File: src/rtl/sprite_dma.sv
// sprite_dma: bus-mastering page-copy DMA for the 2A03 CPU complex.
// A write to TRIGGER_ADDR halts the CPU and copies LEN bytes from {page,idx} to dest.
module sprite_dma #(
   parameter logic [15:0] TRIGGER_ADDR = 16'h4014,
   parameter logic [15:0] DEST_ADDR    = 16'h2004,
   parameter int unsigned LEN          = 256,
   parameter bit          DEST_INCR    = 1'b0
) (
   input  logic        clock,
   input  logic        nreset,
   input  logic [15:0] cpu_addr,
   input  logic [7:0]  cpu_data_out,
   input  logic        cpu_rw,
   input  logic [7:0]  bus_data_in,
   output logic [15:0] bus_addr,
   output logic [7:0]  bus_data_out,
   output logic        bus_rw,
   output logic        halt,
   output logic        busy
);

   typedef enum logic [2:0] {
      S_IDLE,
      S_HALT,
      S_ALIGN,
      S_READ,
      S_WRITE
   } state_t;

   state_t      state_q;
   logic        parity_q;
   logic [7:0]  page_q;
   logic [8:0]  idx_q;
   logic [8:0]  idx_d;
   logic [15:0] dest_q;
   logic [15:0] dest_d;
   logic [7:0]  data_q;
   logic [15:0] addr_q;
   logic [7:0]  wdata_q;
   logic        rw_q;
   logic        halt_q;
   logic        busy_q;
   logic        trig;
   logic        last;

   assign trig   = !cpu_rw && (cpu_addr == TRIGGER_ADDR);
   assign idx_d  = idx_q + 9'd1;
   assign dest_d = DEST_INCR ? dest_q + 16'd1 : dest_q;
   assign last   = (idx_q == 9'(LEN - 1));

   // Outputs are registered: each transition loads the bus values of the state being entered.
   always_ff @(posedge clock or negedge nreset) begin
      if (!nreset) begin
         state_q  <= S_IDLE;
         parity_q <= 1'b0;
         page_q   <= 8'h00;
         idx_q    <= 9'd0;
         dest_q   <= 16'h0000;
         data_q   <= 8'h00;
         addr_q   <= 16'h0000;
         wdata_q  <= 8'h00;
         rw_q     <= 1'b1;
         halt_q   <= 1'b0;
         busy_q   <= 1'b0;
      end else begin
         parity_q <= ~parity_q;
         unique case (state_q)
            S_IDLE: begin
               if (trig) begin
                  state_q <= S_HALT;
                  page_q  <= cpu_data_out;
                  idx_q   <= 9'd0;
                  dest_q  <= DEST_ADDR;
                  addr_q  <= {cpu_data_out, 8'h00};
                  wdata_q <= 8'h00;
                  rw_q    <= 1'b1;
                  halt_q  <= 1'b1;
                  busy_q  <= 1'b1;
               end
            end
            S_HALT: begin
               // parity_q=0 now means the next cycle is a put cycle
               if (!parity_q) begin
                  state_q <= S_ALIGN;
                  addr_q  <= {page_q, 8'h00};
               end else begin
                  state_q <= S_READ;
                  addr_q  <= {page_q, idx_q[7:0]};
               end
               rw_q <= 1'b1;
            end
            S_ALIGN: begin
               state_q <= S_READ;
               addr_q  <= {page_q, idx_q[7:0]};
               rw_q    <= 1'b1;
            end
            S_READ: begin
               state_q <= S_WRITE;
               data_q  <= bus_data_in;
               addr_q  <= dest_q;
               wdata_q <= bus_data_in;
               rw_q    <= 1'b0;
            end
            S_WRITE: begin
               idx_q   <= idx_d;
               dest_q  <= dest_d;
               wdata_q <= 8'h00;
               rw_q    <= 1'b1;
               if (last) begin
                  state_q <= S_IDLE;
                  addr_q  <= 16'h0000;
                  halt_q  <= 1'b0;
                  busy_q  <= 1'b0;
               end else begin
                  state_q <= S_READ;
                  addr_q  <= {page_q, idx_d[7:0]};
               end
            end
            default: begin
               state_q <= S_IDLE;
               addr_q  <= 16'h0000;
               wdata_q <= 8'h00;
               rw_q    <= 1'b1;
               halt_q  <= 1'b0;
               busy_q  <= 1'b0;
            end
         endcase
      end
   end

   assign bus_addr     = addr_q;
   assign bus_data_out = wdata_q;
   assign bus_rw       = rw_q;
   assign halt         = halt_q;
   assign busy         = busy_q;

endmodule

File: config.mk
export PLATFORM = asap7
export DESIGN_NAME = sprite_dma
export DESIGN_NICKNAME = d
export VERILOG_FILES = /design/src/rtl/sprite_dma.sv
export SDC_FILE = /design/constraint.sdc
export NUM_CORES = 1
export LEC_CHECK = 0
export BUFFER_PORTS_ARGS = -buffer_cell BUFx2_ASAP7_75t_R
export CORE_ASPECT_RATIO = 0.75
export CORE_MARGIN = 2
export CORE_UTILIZATION = 42
export CORNER = BC
export CTS_BUF_LIST = BUFx16f_ASAP7_75t_R
export DETAILED_ROUTE_END_ITERATION = 16
export GPL_ROUTABILITY_DRIVEN = 0
export PLACE_DENSITY = 0.73
export SYNTH_ARGS = -nofsm -noshare
export SYNTH_HDL_FRONTEND = slang
export SYNTH_SLANG_ARGS = --single-unit
File: constraint.sdc
# times in ps, capacitances in fF
create_clock -name clock -period 200 [get_ports clock]
set_clock_uncertainty 20 [all_clocks]
set_input_delay 30 -clock clock [delete_from_list [all_inputs] [get_ports clock]]
set_output_delay 30 -clock clock [all_outputs]
set_load 0.5 [all_outputs]
== Yosys cells after proc, flatten, opt, wreduce, memory -nomap -nowiden ==
Cells that the tools add are included.
Storage, ports and cells
  register bits after elaboration: 48
  input port bits: 35
  logic and storage cells: 47
Cells by class
  $add $sub $neg: 1
  equality and inequality tests: 8
  mux-type cells: 16
  bitwise operators: 3
  reduce and logical (&&, ||, !) cells: 10
Operators with widths (count)
  one-hot mux 16 bit (5 select lines): 1
  two-way mux 16 bit: 2
  one-hot mux 8 bit (3 select lines): 1
  one-hot mux 9 bit (2 select lines): 1
  equality test 16 x 15 -> 1 bit, second input constant: 1
  two-way mux 8 bit: 2
  one-hot mux 3 bit (5 select lines): 1
  adder 9 x 1 -> 9 bit, second input constant: 1
  equality test 9 x 8 -> 1 bit, second input constant: 1
  two-way mux 9 bit: 1
  equality test 3 x 2 -> 1 bit, second input constant: 2
  AND reduction 2 bit: 3
  != test 2 bit, second input constant: 2
  equality test 3 x 1 -> 1 bit, second input constant: 1
  equality test 3 bit, second input constant: 1
  zero test 3 bit: 1
  two-way mux 1 bit: 3
  two-way mux 3 bit: 1
  inverter 1 bit: 3
  one-hot mux 1 bit (3 select lines): 1
  AND reduction 3 bit: 1
  OR reduction 3 bit: 1
  two-way mux 2 bit: 1
  one-hot mux 1 bit (2 select lines): 1
  4 further kinds: 4

== Depth between registers and ports, before layout ==
Gate-level depths: netlist of run 1.
  depth in word-level cells: 4
  gate-level depth with buffers: 8
  mapped depth without buffers: 5

== Least setup slack after synthesis of run 1 ==
No wires, ideal clock.
  path type: register to register
  start: register idx_q[0]
  end: register addr_q[13] (netlist: bus_addr[13])
  arrival time: 205.6 ps
  required time: 174.3 ps
  slack: -31.3 ps
  stages on the path, launching flop included: 8
  path buffers: 2
  cell sequence: DFFASRHQNx1 > OR4x1 > BUFx6f > OR3x2 > OA21x2 > AO21x1 > BUFx6f > AO221x2
On the way
  cells in the longest elaborated chain, start to end: 3
Ends and longest elaborated chain
  start, declared: line 33  | logic [8:0] idx_q;
  start signal, assigned: line 105  | idx_q <= idx_d;
  equality test 9 x 8 -> 1 bit: line 49  | assign last = (idx_q == 9'(LEN - 1));
  two-way mux 16 bit: line 109  | if (last) begin
  one-hot mux 16 bit (5 select lines): line 67  | unique case (state_q)
  end signal, assigned: line 74  | addr_q <= {cpu_data_out, 8'h00};
  end signal, assigned: line 85  | addr_q <= {page_q, 8'h00};
  end signal, assigned: line 116  | addr_q <= {page_q, idx_d[7:0]};
  end, declared: line 38  | logic [15:0] addr_q;
Every way passes these cells.
A chain may end at the register's enable or synchronous reset.

== Worst setup path after layout of run 1 ==
  start: register state_q[0]
  end: register addr_q[3] (netlist: bus_addr[3])
On the way
  cells in the longest elaborated chain, start to end: 2
Ends and longest elaborated chain
  start, declared: line 30  | state_t state_q;
  start signal, assigned: line 54  | state_q <= S_IDLE;
  start signal, assigned: line 70  | state_q <= S_HALT;
  start signal, assigned: line 84  | state_q <= S_ALIGN;
  equality test 3 bit (tied with other cells): line 67
  one-hot mux 16 bit (5 select lines) or != test 2 bit (tied branches)
  end signal, assigned: line 74
  end signal, assigned: line 85
  end signal, assigned: line 88  | addr_q <= {page_q, idx_q[7:0]};
Parallel ways exist; a longest one is shown, timed or not.

==> impl_metrics.toml, run 1 <==
[power_and_ir_drop]
p_sw_share_pct = 34.23
p_leak_nw = 27.89
p_switching_mw = 0.6692
pwr-share-seq_pct = 26.8
power_frac_clock_pct = 19.6
p_total_mw = 1.955
powerDensity_mw_per_mm2 = 38320
peakVddDrop_mv = 17.19
combPwrFrac_pct = 53.6
intPower_mw = 1.286

[final_layout]
utilization_pct = 64.08
syn2layout_area_growth_pct = 44.11
drive_above_1_share_pct = 43.72
nets = 448
multi_input_area_um2 = 14.65
diodes = 0
nFillCells = 402
regArea_um2 = 18.20

[yosys]
synth_warnings = 1
synth_top_area_share_pct = 51.40
synthTopCellsByArea = "DFFASRHQNx1 51%, INVx1 6.2%, AO22x1 3.7%"
synth_area_leader_cell = "DFFASRHQNx1"
syn_area_um2 = 35.40
avgSynthCellArea_um2 = 0.1481
synthFlopType = "DFFASRHQNx1"
synth_most_common_cell = "INVx1"
netlist_instances = 239
synth_cell_type_count = 31
synth_seq_cells = 48
ys_seq_area_share_pct = 51.40
synth_common_cells = "50 x INVx1, 48 x DFFASRHQNx1, 14 x AO21x1, 14 x NAND2x1"
async_reset_ff_share_pct = 100.0

[grt]
grt_max_degree = 25
grt_pass1_vias = 2594
grt_use_total_pct = 5.676
grt_pass1_wl_um = 1289
grt_overflow_total = 0

[timing]
min_period_ps = 204.8
finalSetupViolations = 14
relSlewSlack_pct = 73.56
rsz0062_at_grt = "true"
fmax_mhz = 4882
finalSetupTns_ps = -38.91
worst_pin_slew_ps = 84.62
slew_viol_final = 0
hold_viol_final = 0
whs_ps = 0.1178
finalCritPeriodShare_pct = 102.4
worst_slack_ps = -4.838

[drt]
route.antenna.remaining_nets = 0
drc = 0
routed_wl_um = 824
first_iter_violations = 75
dr.pass1.iters = 4
post_drt_wl_per_cell_um = 1.753
vias = 2817
vias_per_cell = 5.994

[clocking]
clkTransAtPathRegs_ps = 10
cts_sinks = 48
clockBufferDepth = 2
root_buffer = "BUFx16f"
clock_latency_ps = 32
htreeDepth = 2
cts_tree = "built"
cts_buffers = 5

[run]
maxCapViolCount = 0

[place]
pre_cts_ws_ps = -22.74
port-buffer-count = 61
hpwl_um = 638.5

[run_status]
violations = "negative setup slack"
status = "complete, but fails checks"

[min_path]
hold_path_class = "in2async"

[critical_path]
cp.required_ps = 197
crit_type = "reg2reg"
cp-start-kind = "register"
setup.worst_path.start = "state_q[0]$_DFFE_PN0P_"
cp-end-kind = "register"
cp.arrival_ps = 202
worstReg2RegStart = "state_q[0]$_DFFE_PN0P_"
cp_max_fo = 7

[die]
die_h_um = 11.95
start_util_pct = 44.47
die_area_um2 = 174.5
core_area_um2 = 79.61
die-width_um = 14.60
rows = 28
ios = 62
## metal layers
metal / share of wire, % / wire [µm] / GRT usage [%] / vias up
M1: - / - / - / 1103
M7: 0 / 0 / 0 / -
M6: 0 / 0 / 0 / 0
M4: 12 / 99 / 2.370 / 34
M5: 4.1 / 34 / 1.768 / 0
M3: 43 / 358 / 10.64 / 174
M2: 40 / 331 / 13.00 / 1506
## flip-flops by register name (all words and copies together) (netlist names)
register and count:
state_q 3, idx_q 9, bus_addr 16, page_q 8, parity_q 1, dest_d 1, bus_rw 1, bus_data_out 8
busy 1
## power groups by stage
| stage | sequential, mW | clock (mW) | combinational (mW) |
|---|---|---|---|
| 2_1_floorplan | 0.536 | 0 | 0.634 |
| 3_3_place_gp | 0.532 | 0 | 0.917 |
| 3_5_place_dp | 0.533 | 0 | 0.928 |
| 4_1_cts | 0.525 | 0.386 | 0.971 |
| 5_1_grt | 0.529 | 0.395 | 1.10 |
| 6_report | 0.524 | 0.384 | 1.05 |
## metrics by stage
| step | area (µm²) | cells |
|---|---|---|
| after CTS | 50.11 | 465 |
| final | 51.02 | 470 |
| after global routing | 51.02 | 470 |
| after floorplan | 37.85 | 286 |
| after global placement | 46.50 | 434 |
| after detailed placement | 46.50 | 434 |
## critical path, cell delays in order, from the launching register on
cell and delay (ps):
DFFASRHQNx1 49, BUFx3 20, XOR2x2 25, OA211x2 30, BUFx3 18, AO21x1 14, AO21x1 12
## area by class of cell
class                      instances  share of cell area (%)
clock buffer                       5                   3.144
inverter                          50                   4.316
tie                               48                   4.115
timing repair buffer             129                   20.38
clock inverter                     3                  0.4573
tap                               56                   3.201
multi-input combinational        131                   28.72
sequential                        48                   35.67
## path summary, 6_finish.rpt
kind,cells after the start,slack (ps),end
worst max register to register,6,-5,bus_addr[3]$_DFFE_PN0P_
worst min register to register,0,11,parity_q$_DFF_PN0_
min in group clock,3,3,bus_data_out[6]$_DFFE_PN0P_
worst min-delay path,2,0.1,bus_addr[1]$_DFFE_PN0P_
worst max-delay path,6,-5,bus_addr[3]$_DFFE_PN0P_
max in group asynchronous,3,104,busy$_DFFE_PN0P_
## repair_timing
action                     4_1_cts  5_1_grt
pin swaps                        8       17
hold buffers                    18        0
resized for setup                2       10
setup buffers                    5        4
setup endpoints to repair       18       23
hold endpoints to repair        45        0
cloned                           0        1
## kinds of logic (layout without fill, tap and decap cells)
family	count (synthesis)	count (layout)	synth area share, %
AO/OA/AOI/OAI	67	68	22.20
XOR/XNOR	2	2	0.9061
buffers and inverters	60	187	8.937
flip-flops	48	48	51.40
other	1	48	0.1236
AND/OR/NAND/NOR	61	61	16.43
## cell usage in the layout (no fill, tap or decap)
cell,count
AO221x1,8
NAND2x1,13
OA31x2,1
OR3x2,3
OR2x2,1
INVx3,1
BUFx3,45
TIEHIx1,48
OA211x2,5
INVx2,2
INVx1,49
OAI21x1,4
NOR3x1,4
AOI21x1,8
OR5x1,1
OA21x2,12
AND3x1,7
AND4x1,1
BUFx16f,5
AO221x2,1
AO32x1,2
BUFx4f,1
XNOR2x2,1
XOR2x2,1
AO22x1,9
BUFx6f,4
AO31x2,1
AND2x4,8
AO21x2,3
INVx5,1
OR3x1,7
DFFASRHQNx1,48
NAND2x2,1
AO22x2,1
AND2x2,4
BUFx2,79
AO21x1,13
NOR2x1,4
OR4x1,7
Power figures use the tool's default switching activity.
==> run 2: changes to the inputs <==
--- a/config.mk
+++ b/config.mk
@@ -13,7 +13,7 @@
 export CTS_BUF_LIST = BUFx16f_ASAP7_75t_R
 export DETAILED_ROUTE_END_ITERATION = 16
 export GPL_ROUTABILITY_DRIVEN = 0
-export PLACE_DENSITY = 0.73
+export PLACE_DENSITY_LB_ADDON = 0.3
 export SYNTH_ARGS = -nofsm -noshare
 export SYNTH_HDL_FRONTEND = slang
 export SYNTH_SLANG_ARGS = --single-unit
==> impl_metrics.toml, run 2 (same netlist as run 1, synthesis figures left out) <==
[die]
die_area_um2 = 174.5
start_util_pct = 44.47
ios = 62
die-width_um = 14.60
core_area_um2 = 79.61
rows = 28
die_h_um = 11.95

[place]
hpwl_um = 640.9
placedCellCount = 440
pre_cts_ws_ps = -23.17
port-buffer-count = 61

[final_layout]
utilization_pct = 64.12
fin_cells = 475
layout_commonest_cell = "BUFx2"
syn2layout_area_growth_pct = 44.19
largest_reg_flops = 16
layout_common_cells = "81 x BUFx2, 51 x BUFx3, 49 x INVx1, 48 x DFFASRHQNx1, 48 x TIEHIx1"
drive_above_1_share_pct = 44.87
nets = 454
diodes = 0

[clocking]
clock_latency_ps = 32
root_buffer = "BUFx16f"
cts_sinks = 48
cts_buffers = 5
htreeDepth = 2
clockBufferDepth = 2
cts_tree = "built"
clkTransAtPathRegs_ps = 10

[power_and_ir_drop]
peakVddDrop_mv = 13.14
p_switching_mw = 0.6543
intPower_mw = 1.263
p_leak_nw = 27.70
powerDensity_mw_per_mm2 = 37560
p_sw_share_pct = 34.13
power_frac_clock_pct = 19.3
pwr-share-seq_pct = 27.5
combPwrFrac_pct = 53.2

[timing]
finalCritPeriodShare_pct = 103.4
hold_viol_final = 0
fmax_mhz = 4837
worst_pin_slew_ps = 57.10
slew_viol_final = 0
whs_ps = 4.695
finalSetupViolations = 2
relSlewSlack_pct = 82.16
worst_slack_ps = -6.760
min_period_ps = 206.8
rsz0062_at_grt = "true"

[critical_path]
worst-path-stages = 6
cp-end-kind = "register"
cp_max_fo = 3
critPathTopFamily = "simple AND/OR/NAND/NOR gates"
r2r_setup_slack_ps = -7
worstReg2RegStart = "idx_q[2]$_DFFE_PN0P_"
cp-start-kind = "register"
crit_chain = "OR4x1 > BUFx3 > OR3x2 > OR3x1 > OA211x2 > AOI21x1"
cp.arrival_ps = 205
r2r_cells = 6
worstReg2RegEnd = "bus_addr[6]$_DFFE_PN0P_"
cp.buffers_inverters = 1
crit_type = "reg2reg"
max_stage_delay_ps = 42
cp.required_ps = 198
crit_slowest_cell = "DFFASRHQNx1"

[run]
maxCapViolCount = 0

[drt]
wl_m2_um = 309
first_iter_violations = 82
dr_wl_m4_um = 112
post_drt_wl_per_cell_um = 1.720
drc = 0
vias = 2835
route.antenna.remaining_nets = 0
wl_m3_um = 371
dr.pass1.iters = 4
routed_wl_um = 817
vias_per_cell = 5.968

[grt]
grt_overflow_total = 0
grt_max_degree = 17
grt_pass1_vias = 2634
grt_pass1_wl_um = 1319
grt_use_total_pct = 5.795

[run_status]
status = "complete, but fails checks"
violations = "negative setup slack"

[min_path]
min_delay_path_depth = 3
hp-start = "bus_data_in[5]"
hold_path_class = "in2reg"
whs_endpoint = "bus_data_out[5]$_DFFE_PN0P_"
## run 2: repair_timing
action,CTS,global route
endpoints found under the hold margin,40,0
pin swaps,10,10
gates resized for setup,3,5
setup buffers,4,3
gates cloned,1,0
hold buffers,20,0
endpoints found under the setup margin,14,20
## run 2: power by group through the flow
stage	logic [mW]	registers (mW)	clock network [mW]
floorplan	0.634	0.536	0
global placement	0.924	0.534	0
detailed placement	0.934	0.537	0
CTS	0.988	0.528	0.373
global route	1.07	0.532	0.383
finish	1.02	0.527	0.370
## run 2: through the flow
step | power [mW] | setup TNS (ps) | area (µm²)
floorplan | 1.169 | -269.0 | 37.85
CTS | 1.889 | -14.70 | 50.64
finish | 1.917 | -11.37 | 51.04
global route | 1.981 | -28.38 | 51.04
detailed placement | 1.471 | -456.8 | 46.90
global placement | 1.459 | -410.4 | 46.90
## run 2: per-layer routing
layer | track usage (%) | up-vias | share of wire [%]
M5 | 1.481 | 0 | 2.9
M3 | 10.87 | 181 | 45
M7 | 0 | - | 0
M1 | - | 1114 | -
M2 | 13.12 | 1512 | 38
M4 | 2.912 | 28 | 14
M6 | 0 | 0 | 0
## run 2: worst max-delay path by stage
stage | from | end
finish | idx_q[2]$_DFFE_PN0P_ | bus_addr[6]$_DFFE_PN0P_
global route | idx_q[3]$_DFFE_PN0P_ | bus_addr[6]$_DFFE_PN0P_
CTS | idx_q[2]$_DFFE_PN0P_ | bus_addr[6]$_DFFE_PN0P_
detailed placement | cpu_addr[5] | bus_addr[15]$_DFFE_PN0P_
global placement | cpu_addr[5] | bus_addr[15]$_DFFE_PN0P_
floorplan | idx_q[0]$_DFFE_PN0P_ | bus_addr[13]$_DFFE_PN0P_
## run 2: final cells by class
type	count	area (µm²)
clock inverters	2	0.1458
repair buffers	135	10.80
tie cells	48	2.100
inverters	50	2.202
clock buffers	5	1.604
flip-flops and latches	48	18.20
well taps	56	1.633
multi-input cells	131	14.36
fillers	434	28.56
## run 2: tightest hold or removal path, delay by kind of cell
kind                   cells  cell delay [ps]
AOI/OAI and AO/OA          1               15
buffers and inverters      2               22
==> run 3: changes to the inputs <==
==> constraint.sdc (replaced) <==
# times in ps, capacitances in fF
create_clock -name clock -period 210 [get_ports clock]
set_clock_uncertainty 20 [all_clocks]
set_input_delay 31.5 -clock clock [delete_from_list [all_inputs] [get_ports clock]]
set_output_delay 31.5 -clock clock [all_outputs]
set_load 0.5 [all_outputs]
==> impl_metrics.toml, run 3 (same netlist as run 1, synthesis figures left out) <==
[grt]
grt_pass1_vias = 2504
grt_max_degree = 24
grt_overflow_total = 0
grt_pass1_wl_um = 1259
grt_use_total_pct = 5.587

[critical_path]
cp-end-kind = "register"
cp-start-kind = "register"
max_stage_delay_ps = 43
r2r_cells = 6
worstReg2RegStart = "idx_q[2]$_DFFE_PN0P_"
worstReg2RegEnd = "bus_addr[6]$_DFFE_PN0P_"
cp.required_ps = 208
cp_max_fo = 3
crit_slowest_cell = "DFFASRHQNx1"
cp.buffers_inverters = 1
critPathTopFamily = "simple AND/OR/NAND/NOR gates"
crit_chain = "OR4x1 > BUFx6f > OR3x2 > OR3x1 > OA211x2 > AOI21x1"
r2r_setup_slack_ps = 0.3
cp.arrival_ps = 208
crit_type = "reg2reg"

[die]
start_util_pct = 44.47
die_area_um2 = 174.5
die_h_um = 11.95
ios = 62
core_area_um2 = 79.61
die-width_um = 14.60
rows = 28

[final_layout]
layout_common_cells = "78 x BUFx2, 52 x INVx1, 48 x DFFASRHQNx1, 48 x TIEHIx1, 30 x BUFx3"
drive_above_1_share_pct = 40.05
nets = 431
layout_commonest_cell = "BUFx2"
largest_reg_flops = 16
utilization_pct = 61.52
diodes = 0
syn2layout_area_growth_pct = 38.35
nFillCells = 438

[drt]
post_drt_wl_per_cell_um = 1.744
first_iter_violations = 50
dr_wl_m4_um = 105
drc = 0
wl_m3_um = 347
routed_wl_um = 790
vias_per_cell = 6.099
vias = 2763
route.antenna.remaining_nets = 0
dr.pass1.iters = 4
wl_m2_um = 308

[clocking]
cts_tree = "built"
cts_buffers = 5
clkTransAtPathRegs_ps = 9
clockBufferDepth = 2
clock_latency_ps = 33
cts_sinks = 48
htreeDepth = 2
root_buffer = "BUFx16f"

[timing]
fmax_mhz = 4768
min_period_ps = 209.7
finalCritPeriodShare_pct = 99.88
rsz0062_at_grt = "true"
finalSetupTns_ps = 0
relSlewSlack_pct = 74.83
slew_viol_final = 0
hold_viol_final = 0
worst_pin_slew_ps = 80.54
finalSetupViolations = 0

[place]
hpwl_um = 636.1
port-buffer-count = 61

[power_and_ir_drop]
peakVddDrop_mv = 15.41
powerDensity_mw_per_mm2 = 34510
p_leak_nw = 25.80
p_total_mw = 1.690

[run]
maxCapViolCount = 0

[min_path]
hold_path_class = "in2async"

[run_status]
status = "completed"
## run 3: cell types whose count changed in the layout (fill, tap and decap cells not counted)
cell,delta
BUFx2,-3
BUFx3,-21
INVx1,+3
INVx3,-2
NAND2x1,+3
NAND2x2,-3
AO21x1,+1
AO21x2,-2
BUFx6f,+2
## run 3: where the power goes
| part | switching [mW] | internal, mW | leakage [nW] |
|---|---|---|---|
| clock network | 0.127 | 0.220 | 1.70 |
| registers | 0.0580 | 0.451 | 5.51 |
| logic | 0.394 | 0.439 | 18.6 |
| total | 0.579 | 1.11 | 25.8 |
## run 3: worst max path at each step
stage / from / cells past startpoint / end
after global placement: cpu_addr[5] / 6 / bus_addr[10]$_DFFE_PN0P_
after detailed placement: cpu_addr[5] / 6 / bus_addr[10]$_DFFE_PN0P_
after floorplan: idx_q[0]$_DFFE_PN0P_ / 7 / bus_addr[13]$_DFFE_PN0P_
final: idx_q[2]$_DFFE_PN0P_ / 6 / bus_addr[6]$_DFFE_PN0P_
after CTS: idx_q[2]$_DFFE_PN0P_ / 6 / bus_addr[6]$_DFFE_PN0P_
after global routing: idx_q[1]$_DFFE_PN0P_ / 6 / bus_addr[6]$_DFFE_PN0P_
## run 3: routing by layer
metal	vias up	share of wire, %	track usage [%]
M7	-	0	0
M6	0	0	0
M5	0	3.7	1.887
M4	28	13	2.573
M3	186	44	10.34
M2	1482	39	12.61
M1	1067	-	-
## run 3: what timing repair did
action	in CTS	in global routing
hold buffers	17	0
endpoints found under the setup margin	4	2
setup buffers	2	1
pin swaps	2	0
gates resized for setup	1	0
hold endpoints to repair	43	0
cloned	0	0
## run 3: area by class of cell
cell class	count	area (µm²)	area share (%)
clock buffers	5	1.604	3.275
clock inverters	3	0.1458	0.2977
inverters	50	2.187	4.466
multi-input cells	130	14.07	28.73
flip-flops and latches	48	18.20	37.15
well taps	56	1.633	3.334
tie cells	48	2.100	4.287
repair buffers	113	9.040	18.46
## run 3: metrics by stage
step                      instances  hold slack, ps  cell area [µm²]  setup WS (ps)
final                           453          0.8604            48.97         0.2601
after global routing            453           1.869            48.97         -3.246
after CTS                       452          0.8208            48.89          1.176
after detailed placement        425           10.20            45.71         -16.65
after global placement          425           10.27            45.71         -15.21
after floorplan                 286          -14.29            37.63         -20.67
